===== src/rtl/instruction_fetch.sv =====
// ============================================================================
// Module   : instruction_fetch
// Purpose  : Fetch stage in front of a zero-latency instruction ROM. Holds the
//            PC, captures the ROM word into an IF/ID register with a
//            valid/ready handshake toward decode, follows branch redirects
//            from execute, and stops on the halt idiom (beq x0,x0,0) or on a
//            misaligned / out-of-range fetch or redirect.
// Ports    : clk, reset        - clock, synchronous active-high reset
//            Address           - fetch address to ROM (equals PC register)
//            Instruction       - ROM read data for Address, same cycle
//            Ready             - decode accepts InstrOut this cycle
//            BranchTaken/Target- redirect request from execute
//            Valid, InstrOut, PCOut, PCPlus4Out - IF/ID register contents
//            Halted, Fault     - sticky stop indications
//            DeliverCount      - saturating count of Valid&&Ready handshakes
// Revision : 1.0 - initial release
// ============================================================================
`default_nettype none

module instruction_fetch #(
   parameter logic [31:0] RESET_PC    = 32'h0000_0000,
   parameter int unsigned MEM_WORDS   = 1024,
   parameter bit          HALT_DETECT = 1'b1
) (
   input  logic        clk,
   input  logic        reset,
   output logic [31:0] Address,
   input  logic [31:0] Instruction,
   input  logic        Ready,
   input  logic        BranchTaken,
   input  logic [31:0] BranchTarget,
   output logic        Valid,
   output logic [31:0] InstrOut,
   output logic [31:0] PCOut,
   output logic [31:0] PCPlus4Out,
   output logic        Halted,
   output logic        Fault,
   output logic [31:0] DeliverCount
);

   localparam logic [31:0] c_MEM_WORDS = 32'(MEM_WORDS);
   localparam logic [31:0] c_NOP       = 32'h0000_0013;
   localparam logic [31:0] c_HALT_INSN = 32'h0000_0063;

   typedef enum logic [1:0] {
      ST_RUN   = 2'd0,
      ST_HALT  = 2'd1,
      ST_FAULT = 2'd2
   } state_t;

   state_t      state_q,  state_d;
   logic [31:0] pc_q,     pc_d;
   logic        valid_q,  valid_d;
   logic [31:0] instr_q,  instr_d;
   logic [31:0] pcout_q,  pcout_d;
   logic [31:0] pcp4_q,   pcp4_d;
   logic        halted_q, halted_d;
   logic        fault_q,  fault_d;
   logic [31:0] count_q,  count_d;

   logic        w_accept;
   logic        w_handshake;
   logic        w_pc_oor;
   logic        w_target_bad;
   logic        w_halt_idiom;
   logic [31:0] w_pc_plus4;

   // Word-index range checks are done on zero-extended word indices so the
   // comparison is against the full ROM depth without truncation.
   assign w_pc_oor     = ({2'b00, pc_q[31:2]} >= c_MEM_WORDS);
   assign w_target_bad = (BranchTarget[1:0] != 2'b00) ||
                         ({2'b00, BranchTarget[31:2]} >= c_MEM_WORDS);
   assign w_halt_idiom = HALT_DETECT && (Instruction == c_HALT_INSN);
   assign w_accept     = !valid_q || Ready;
   assign w_handshake  = valid_q && Ready;
   assign w_pc_plus4   = pc_q + 32'd4;

   // ------------------------------------------------------------------
   // State register
   // ------------------------------------------------------------------
   always_ff @(posedge clk) begin
      if (reset) begin
         state_q  <= ST_RUN;
         pc_q     <= RESET_PC;
         valid_q  <= 1'b0;
         instr_q  <= c_NOP;
         pcout_q  <= 32'h0;
         pcp4_q   <= 32'h0;
         halted_q <= 1'b0;
         fault_q  <= 1'b0;
         count_q  <= 32'h0;
      end else begin
         state_q  <= state_d;
         pc_q     <= pc_d;
         valid_q  <= valid_d;
         instr_q  <= instr_d;
         pcout_q  <= pcout_d;
         pcp4_q   <= pcp4_d;
         halted_q <= halted_d;
         fault_q  <= fault_d;
         count_q  <= count_d;
      end
   end

   // ------------------------------------------------------------------
   // Next-state logic
   // ------------------------------------------------------------------
   always_comb begin
      state_d  = state_q;
      pc_d     = pc_q;
      valid_d  = valid_q;
      instr_d  = instr_q;
      pcout_d  = pcout_q;
      pcp4_d   = pcp4_q;
      halted_d = halted_q;
      fault_d  = fault_q;
      count_d  = count_q;

      // Handshakes are counted in every state, including one that happens
      // in the same cycle as a redirect flush or as the halt delivery.
      if (w_handshake && (count_q != 32'hFFFF_FFFF)) begin
         count_d = count_q + 32'd1;
      end

      unique case (state_q)
         ST_RUN: begin
            if (BranchTaken) begin
               valid_d = 1'b0;
               if (w_target_bad) begin
                  state_d = ST_FAULT;
                  fault_d = 1'b1;
               end else begin
                  // The target is fetched next cycle, not this one.
                  pc_d = BranchTarget;
               end
            end else if (w_pc_oor) begin
               state_d = ST_FAULT;
               fault_d = 1'b1;
               valid_d = 1'b0;
            end else if (w_accept) begin
               instr_d = Instruction;
               pcout_d = pc_q;
               pcp4_d  = w_pc_plus4;
               valid_d = 1'b1;
               if (w_halt_idiom) begin
                  // PC stays on the halt instruction.
                  state_d  = ST_HALT;
                  halted_d = 1'b1;
               end else begin
                  pc_d = w_pc_plus4;
               end
            end
         end

         ST_HALT: begin
            // Only drain the halt instruction itself.
            if (w_handshake) begin
               valid_d = 1'b0;
            end
         end

         ST_FAULT: begin
            valid_d = 1'b0;
         end

         default: begin
            state_d = ST_RUN;
         end
      endcase
   end

   assign Address      = pc_q;
   assign Valid        = valid_q;
   assign InstrOut     = instr_q;
   assign PCOut        = pcout_q;
   assign PCPlus4Out   = pcp4_q;
   assign Halted       = halted_q;
   assign Fault        = fault_q;
   assign DeliverCount = count_q;

endmodule

`default_nettype wire


===== config.mk =====
export PLATFORM = ihp-sg13g2
export DESIGN_NAME = instruction_fetch
export DESIGN_NICKNAME = d
export VERILOG_FILES = /design/src/rtl/instruction_fetch.sv
export SDC_FILE = /design/constraint.sdc
export NUM_CORES = 1
export LEC_CHECK = 0
export ABC_AREA = 1
export BUFFER_PORTS_ARGS = -buffer_cell sg13g2_buf_1
export CORE_MARGIN = 25
export CORE_UTILIZATION = 47
export CTS_CLUSTER_SIZE = 5
export DETAILED_ROUTE_END_ITERATION = 16
export PLACE_DENSITY_LB_ADDON = 0.2
export SYNTH_ARGS = -nofsm -noshare
export SYNTH_HDL_FRONTEND = slang
export SYNTH_SLANG_ARGS = --single-unit

===== constraint.sdc =====
create_clock -name clk -period 2.15 [get_ports clk]
set_input_delay 0 -clock clk [delete_from_list [all_inputs] [get_ports clk]]
set_output_delay 0 -clock clk [all_outputs]
set_load 0.05 [all_outputs]

==> results of run 1 <==
## registers in the layout (all words and copies together), names as in the netlist
register and count:
Address 32, DeliverCount 32, InstrOut 32, PCOut 32
PCPlus4Out 30, state_q 2, Fault 1, Halted 1
Valid 1
## cells in the mapped netlist
library cell	number	area, um2
inv_1	91	495
nand2b_1	1	9.07
and3_1	50	635
nor3_1	44	399
buf_2	2	18.1
buf_1	42	305
or2_1	2	18.1
xnor2_1	9	131
nand3b_1	2	25.4
a221oi_1	3	43.5
nor2_1	57	414
o21ai_1	71	644
xor2_1	1	14.5
a21o_1	1	12.7
nor2b_2	3	38.1
nor2_2	1	10.9
nor3_2	2	32.7
nor4_1	15	163
nand2_1	43	312
and4_1	1	14.5
dfrbpq_1	163	7990
a21oi_1	76	689
tiehi	1	7.26
nand3_1	10	90.7
nor2b_1	13	118
nand2_2	3	32.7
and2_1	3	27.2
nand4_1	7	76.2
## cells by family (layout without fill, tap and decap cells)
family,after synthesis,count (layout),synth area share (%)
buf+inv,135,486,6.41
xor+xnor,10,10,1.14
simple gates,257,257,18.9
flops,163,163,62.6
compound gates,151,151,10.9
other cells,1,163,0.0569
## per-stage QoR
step | hold slack [ns] | total power, W
CTS | 0.0130 | 0.00835
floorplan | 0.0995 | 0.00485
global route | 0.0252 | 0.00856
detailed placement | 0.177 | 0.00509
global placement | 0.174 | 0.00508
finish | 0.00363 | 0.00830
## critical path, stage by stage
cell and delay [ns]:
dlygate4sd3_1 0.37, buf_1 0.08, nor4_1 0.21, nand4_1 0.23, nor2_1 0.14, nor3_1 0.07, or2_1 0.12, nand2_1 0.09
buf_1 0.16, buf_1 0.15, a21oi_1 0.05, dlygate4sd3_1 0.40, a221oi_1 0.13
## power groups by stage
stage	clock [W]	sequential, W	combinational [W]
2_1_floorplan	0	0.00461	0.000249
3_3_place_gp	0	0.00439	0.000693
3_5_place_dp	0	0.00439	0.000700
4_1_cts	0.00323	0.00436	0.000757
5_1_grt	0.00337	0.00437	0.000827
6_report	0.00318	0.00436	0.000760
## timing repair
item | 4_1_cts | 5_1_grt
hold buffers | 46 | 0
hold endpoints to repair | 47 | 0
setup buffers | 0 | 1
setup endpoints to repair | 0 | 1
## worst max-delay path by stage
stage | start | to | slack, ns | cells after the start
finish | Instruction[16] | Address[9] | 0.18 | 13
global route | Instruction[27] | Address[9] | 0.03 | 13
CTS | Instruction[27] | Address[9] | 0.18 | 13
detailed placement | Address[20] | PCOut[2] | 0.29 | 12
global placement | Address[2] | Address[12] | 0.35 | 10
floorplan | DeliverCount[3] | DeliverCount[29] | 0.44 | 11
## cell usage in the layout (no fill, tap or decap), drive strengths merged
cell / Yosys / final
nor2b: 16 / 16
and4: 1 / 1
nand3: 10 / 10
nand3b: 2 / 2
nor3: 46 / 46
xnor2: 9 / 9
xor2: 1 / 1
a21oi: 76 / 76
nand2b: 1 / 1
and3: 50 / 50
tiehi: 1 / 163
nor2: 58 / 58
nand2: 46 / 46
a21o: 1 / 1
nand4: 7 / 7
dlygate4sd3: 0 / 46
o21ai: 71 / 71
nor4: 15 / 15
a221oi: 3 / 3
inv: 91 / 94
or2: 2 / 2
dfrbpq: 163 / 163
and2: 3 / 3
buf: 44 / 346
## layout make-up
cell class	instances	area share, %
Sequential cell	163	44.2
Clock inverter	3	0.0905
Multi-Input combinational cell	418	21.9
Inverter	91	2.74
Clock buffer	49	8.34
Tie cell	163	6.56
Timing Repair Buffer	343	16.1
## metal layers
layer / track usage [%] / share of wire, % / up-vias
Metal3: 13.4 / 43 / 123
Metal5: 0 / 0 / -
Metal2: 22.0 / 54 / 2754
Metal4: 0.250 / 2.8 / 0
Metal1: - / - / 3383
==> impl_metrics.toml, run 1 <==
[critical_path]
r2r-start = "Address[20]"
cp-start-kind = "input port"
end_kind = "flip-flop"
crit_arrival_ns = 2.20
rr_worst_depth = 12
worst-path-max-fanout = 6
required_ns = 2.37
r2r_setup_slack_ns = 0.24
worstSetupPathType = "in2reg"
r2r_end = "Address[9]"

[grt]
grt_max_degree = 17
antenna_found_initial = 0
grt_pass1_vias = 6462
gr-usage-all-layers_pct = 8.69
grt_pass1_wl_um = 45000
gr-total-overflow = 0

[floorplan]
die_w_um = 215
io_pins = 231
start_util_pct = 47.8
die_h_um = 215
fp.coreArea_um2 = 26700
die-area_um2 = 46100
taps = 0
rows = 43

[layout]
drive_gt1_share_pct = 4.88
syn_to_final_growth_pct = 41.4
final_util_pct = 67.6
fin_cells = 1230
fillCellCount = 1286
fin_nets = 1297
seq_area_um2 = 7990
diodes = 0
multi_input_area_um2 = 3950
final_cell_area_um2 = 18000

[timing]
worst-slew-pin-transition_ns = 0.276
slew_viol_final = 0
post-route-min-period_ns = 1.97
finalHoldViolations = 0
drv_fanout = 1
rsz0062_at_grt = "false"
fmax_mhz = 507
timing.final.crit_share_pct = 91.7
skew_ns = 0.00596
fin_setup_tns_ns = 0
fin_ws_ns = 0.178
finalSetupViolations = 0
slew_headroom_pct = 89.0

[pwr]
clock_power_share_pct = 38.3
switchingPower_w = 0.00159
ir_drop_uv = 7190
intPower_w = 0.00671
leakagePower_nw = 649
p_per_area_nw_per_um2 = 460
p_comb_share_pct = 9.2
pwr-share-seq_pct = 52.5
sw_frac_of_total_pct = 19.1

[run_status]
violations = "max-fanout violations"
run_status = "finished with violations"

[placement]
routabilityCongestion = 0.580
dpl.hpwl_um = 23800
port_buffers = 230
dp_slack_ns = 0.289
placed_cells = 1131
dpl-instance-area_um2 = 15800

[hold_path]
hold_class = "in2reg"
hold-path-cell-count = 4
hold_end = "Valid"
hold_start = "Ready"

[cts]
cts_resized = 0
clk_pin_slew_ns = 0.03
cts_tree = "done"
cts_buffers = 49
cts-htree-levels = 5
cts_buffer_depth = 3
cts_root_buffer = "buf_8"
insertion_delay_ns = 0.37
clkSinkCount = 163

[routing]
antenna_left = 0
wl_metal2_um = 16200
finalWirelength_um = 30100
drc = 0
avgRoutedWirePerCell_um = 24.4
wl_metal3_um = 13000
detail_route.iter0.violations = 337
drt_first_pass_iters = 5
vias_per_cell = 5.09
wl_metal4_um = 843
via_count = 6260

[logic_synthesis]
yosys_warnings = 1
yosysSeqAreaShare_pct = 62.6
synth_cell_types = 28
synth.avg_cell_area_um2 = 17.8
ys_seq_elements = 163
syn-cell-area_um2 = 12800
syn_inst = 717

[job]
cap_violations = 0
(Power assumes the default switching activity.)
==> inputs of run 2 (changes only) <==
--- a/config.mk
+++ b/config.mk
@@ -5,7 +5,6 @@
 export SDC_FILE = /design/constraint.sdc
 export NUM_CORES = 1
 export LEC_CHECK = 0
-export ABC_AREA = 1
 export BUFFER_PORTS_ARGS = -buffer_cell sg13g2_buf_1
 export CORE_MARGIN = 25
 export CORE_UTILIZATION = 47
==> run 2 against run 1 <==
Largest cell class unchanged. Register-to-register slack better by 0.29 ns. Setup slack improved by 0.045 ns. Power down 3.7%. Largest power group unchanged. Cell area increased by 2.2%. Highest routed layer is now Metal5. The run still ends with max-fanout violations unresolved. Global-route usage increased by 0.25 points.
==> impl_metrics.toml, run 2 <==
[placement]
dpl.hpwl_um = 24300
dp_slack_ns = 0.514
routabilityCongestion = 0.602
port_buffers = 230

[floorplan]
start_util_pct = 48.0
rows = 44
die-area_um2 = 47900
io_pins = 231
die_h_um = 219
taps = 0
die_w_um = 219
fp.coreArea_um2 = 27900

[layout]
final_util_pct = 66.0
drive_gt1_share_pct = 5.96
diodes = 0
layout_commonest_cell = "buf_1"
fillCellCount = 1362
most-common-layout-cells = "283 x buf_1, 163 x dfrbpq_1, 163 x tiehi"
syn_to_final_growth_pct = 37.6
fin_nets = 1292

[routing]
drc = 0
antenna_left = 0
wl_metal2_um = 16700
wl_metal4_um = 584
finalWirelength_um = 31800
vias_per_cell = 5.21
detail_route.iter0.violations = 287
avgRoutedWirePerCell_um = 25.9
wl_metal3_um = 14500
top_layer = "Metal5"
drt_first_pass_iters = 7
via_count = 6379

[timing]
slew_headroom_pct = 84.5
fmax_mhz = 519
timing.final.crit_share_pct = 89.6
fin_setup_tns_ns = 0
skew_ns = 0.0107
rsz0062_at_grt = "false"
worst-slew-pin-transition_ns = 0.389
post-route-min-period_ns = 1.93
slew_viol_final = 0
fin_ws_ns = 0.223
finalSetupViolations = 0
drv_fanout = 1
finalHoldViolations = 0

[cts]
insertion_delay_ns = 0.37
cts_setup_buffers = 0
cts_root_buffer = "buf_8"
cts-hold-fix-buffers = 48
clkSinkCount = 163
cts_tree = "done"
cts_resized = 0
cts-htree-levels = 5
cts_buffers = 49
clk_pin_slew_ns = 0.02
cts_buffer_depth = 3

[critical_path]
r2r-start = "Address[28]"
worst-path-max-fanout = 8
worstSetupStartpoint = "BranchTarget[22]"
rr_worst_depth = 7
r2r_end = "Address[3]"
cp-start-kind = "input port"
required_ns = 2.40
path_cells = "dlygate4sd3_1 > buf_1 > nor4_1 > dlygate4sd3_1 > nand2_1 > dlygate4sd3_1 > nor4_2 > nor2_1 > nor2b_1 > buf_1 > and2_1"
r2r_setup_slack_ns = 0.53
slowest_delay_ns = 0.41
crit_path_top_delay_cell = "dlygate4sd3_1"
worstSetupPathType = "in2reg"
end_kind = "flip-flop"
crit_arrival_ns = 2.17
crit_end = "Address[29]"
cp_common_cell = "dlygate4sd3_1"

[grt]
antenna_found_initial = 0
grt_max_degree = 17
grt_pass1_wl_um = 48400
grt_pass1_vias = 6741
gr-total-overflow = 0
gr-usage-all-layers_pct = 8.94

[logic_synthesis]
synth_xor_area_share_pct = 3.90
ys_seq_elements = 163
synth-main-ff-cell = "dfrbpq_1"
synth_top_area_share_pct = 59.6
synth_mux_area_share_pct = 1.25
synth_most_common_cell = "dfrbpq_1"
synth_top_area_cell = "dfrbpq_1"
synth_cell_types = 36
ys_top_cells_by_area = "dfrbpq_1 60%, nand2_1 5.7%, and2_1 4.4%, a21oi_1 3.8%, nor2_1 3.5%"
synth_compound_gate_area_share_pct = 5.26
synth.avg_cell_area_um2 = 18.3
yosysSeqAreaShare_pct = 59.6
synth_common_cells = "163 x dfrbpq_1, 105 x nand2_1, 65 x and2_1, 65 x nor2_1, 56 x a21oi_1"
syn_inst = 732
syn-cell-area_um2 = 13400
yosys_warnings = 1
synth_comb_area_leader = "simple AND/OR/NAND/NOR gates"
yosys.area_share.simple_pct = 25.1

[job]
cap_violations = 0

[pwr]
p_per_area_nw_per_um2 = 433
switchingPower_w = 0.00140
clock_power_share_pct = 40.2
leakagePower_nw = 705
p_comb_share_pct = 6.7
pwr-share-seq_pct = 53.1
ir_drop_uv = 6990
sw_frac_of_total_pct = 17.6
intPower_w = 0.00659

[run_status]
violations = "max-fanout violations"
run_status = "finished with violations"

[hold_path]
hold_class = "in2reg"
run 2: cell types whose count changed in the layout (fill, tap and decap cells not counted), sizes merged, moves of 15 or more:
cell,delta
a21oi,-16
nand2,+60
and3,-47
nand3,+20
inv,-66
and2,+62
nor3,-15
o21ai,-62
nor2b,-15
run 2: worst max-delay path, delay by kind of cell:
| family | cells | cell delay, ns |
|---|---|---|
| buf+inv | 5 | 1.42 |
| simple gates | 6 | 0.75 |
run 2: through the flow:
step | area (um2) | hold slack, ns | power [W] | std cells
floorplan | 14600 | 0.106 | 0.00461 | 894
global placement | 16100 | 0.178 | 0.00475 | 1125
detailed placement | 16100 | 0.185 | 0.00476 | 1125
CTS | 18400 | 0.0441 | 0.00802 | 1225
global route | 18400 | 0.0860 | 0.00824 | 1225
finish | 18400 | 0.0673 | 0.00799 | 1225
run 2: routing by layer:
metal / vias up / global-route usage, %
Metal3: 71 / 14.4
Metal4: 2 / 0.0551
Metal5: - / 0
Metal2: 2911 / 22.2
Metal1: 3395 / -
run 2: cell type report:
type | instances | area (um2) | share of cell area, %
Multi-Input combinational cell | 490 | 4760 | 25.8
Tie cell | 163 | 1180 | 6.42
Inverter | 25 | 136 | 0.738
Clock inverter | 3 | 16.3 | 0.0886
Timing Repair Buffer | 332 | 2850 | 15.5
Sequential cell | 163 | 7990 | 43.3
Clock buffer | 49 | 1500 | 8.16
run 2: power groups by stage:
stage / Clock, W / Combinational [W] / Sequential (W)
finish: 0.00321 / 0.000535 / 0.00424
global route: 0.00341 / 0.000589 / 0.00425
CTS: 0.00324 / 0.000533 / 0.00424
detailed placement: 0 / 0.000480 / 0.00428
global placement: 0 / 0.000477 / 0.00427
floorplan: 0 / 0.000215 / 0.00440
run 2: worst min-delay path by stage:
stage,from,end,depth (start not counted)
global route,BranchTaken,Address[7],4
global placement,Instruction[3],InstrOut[3],3
CTS,BranchTaken,Address[7],4
detailed placement,Instruction[2],InstrOut[2],3
finish,BranchTaken,Address[7],4
floorplan,Instruction[10],InstrOut[10],2
run 2: cell families after synthesis:
logic type / count (synthesis)
mux: 9
xor+xnor: 36
buf+inv: 78
simple gates: 371
other cells: 1
compound gates: 74
flops: 163
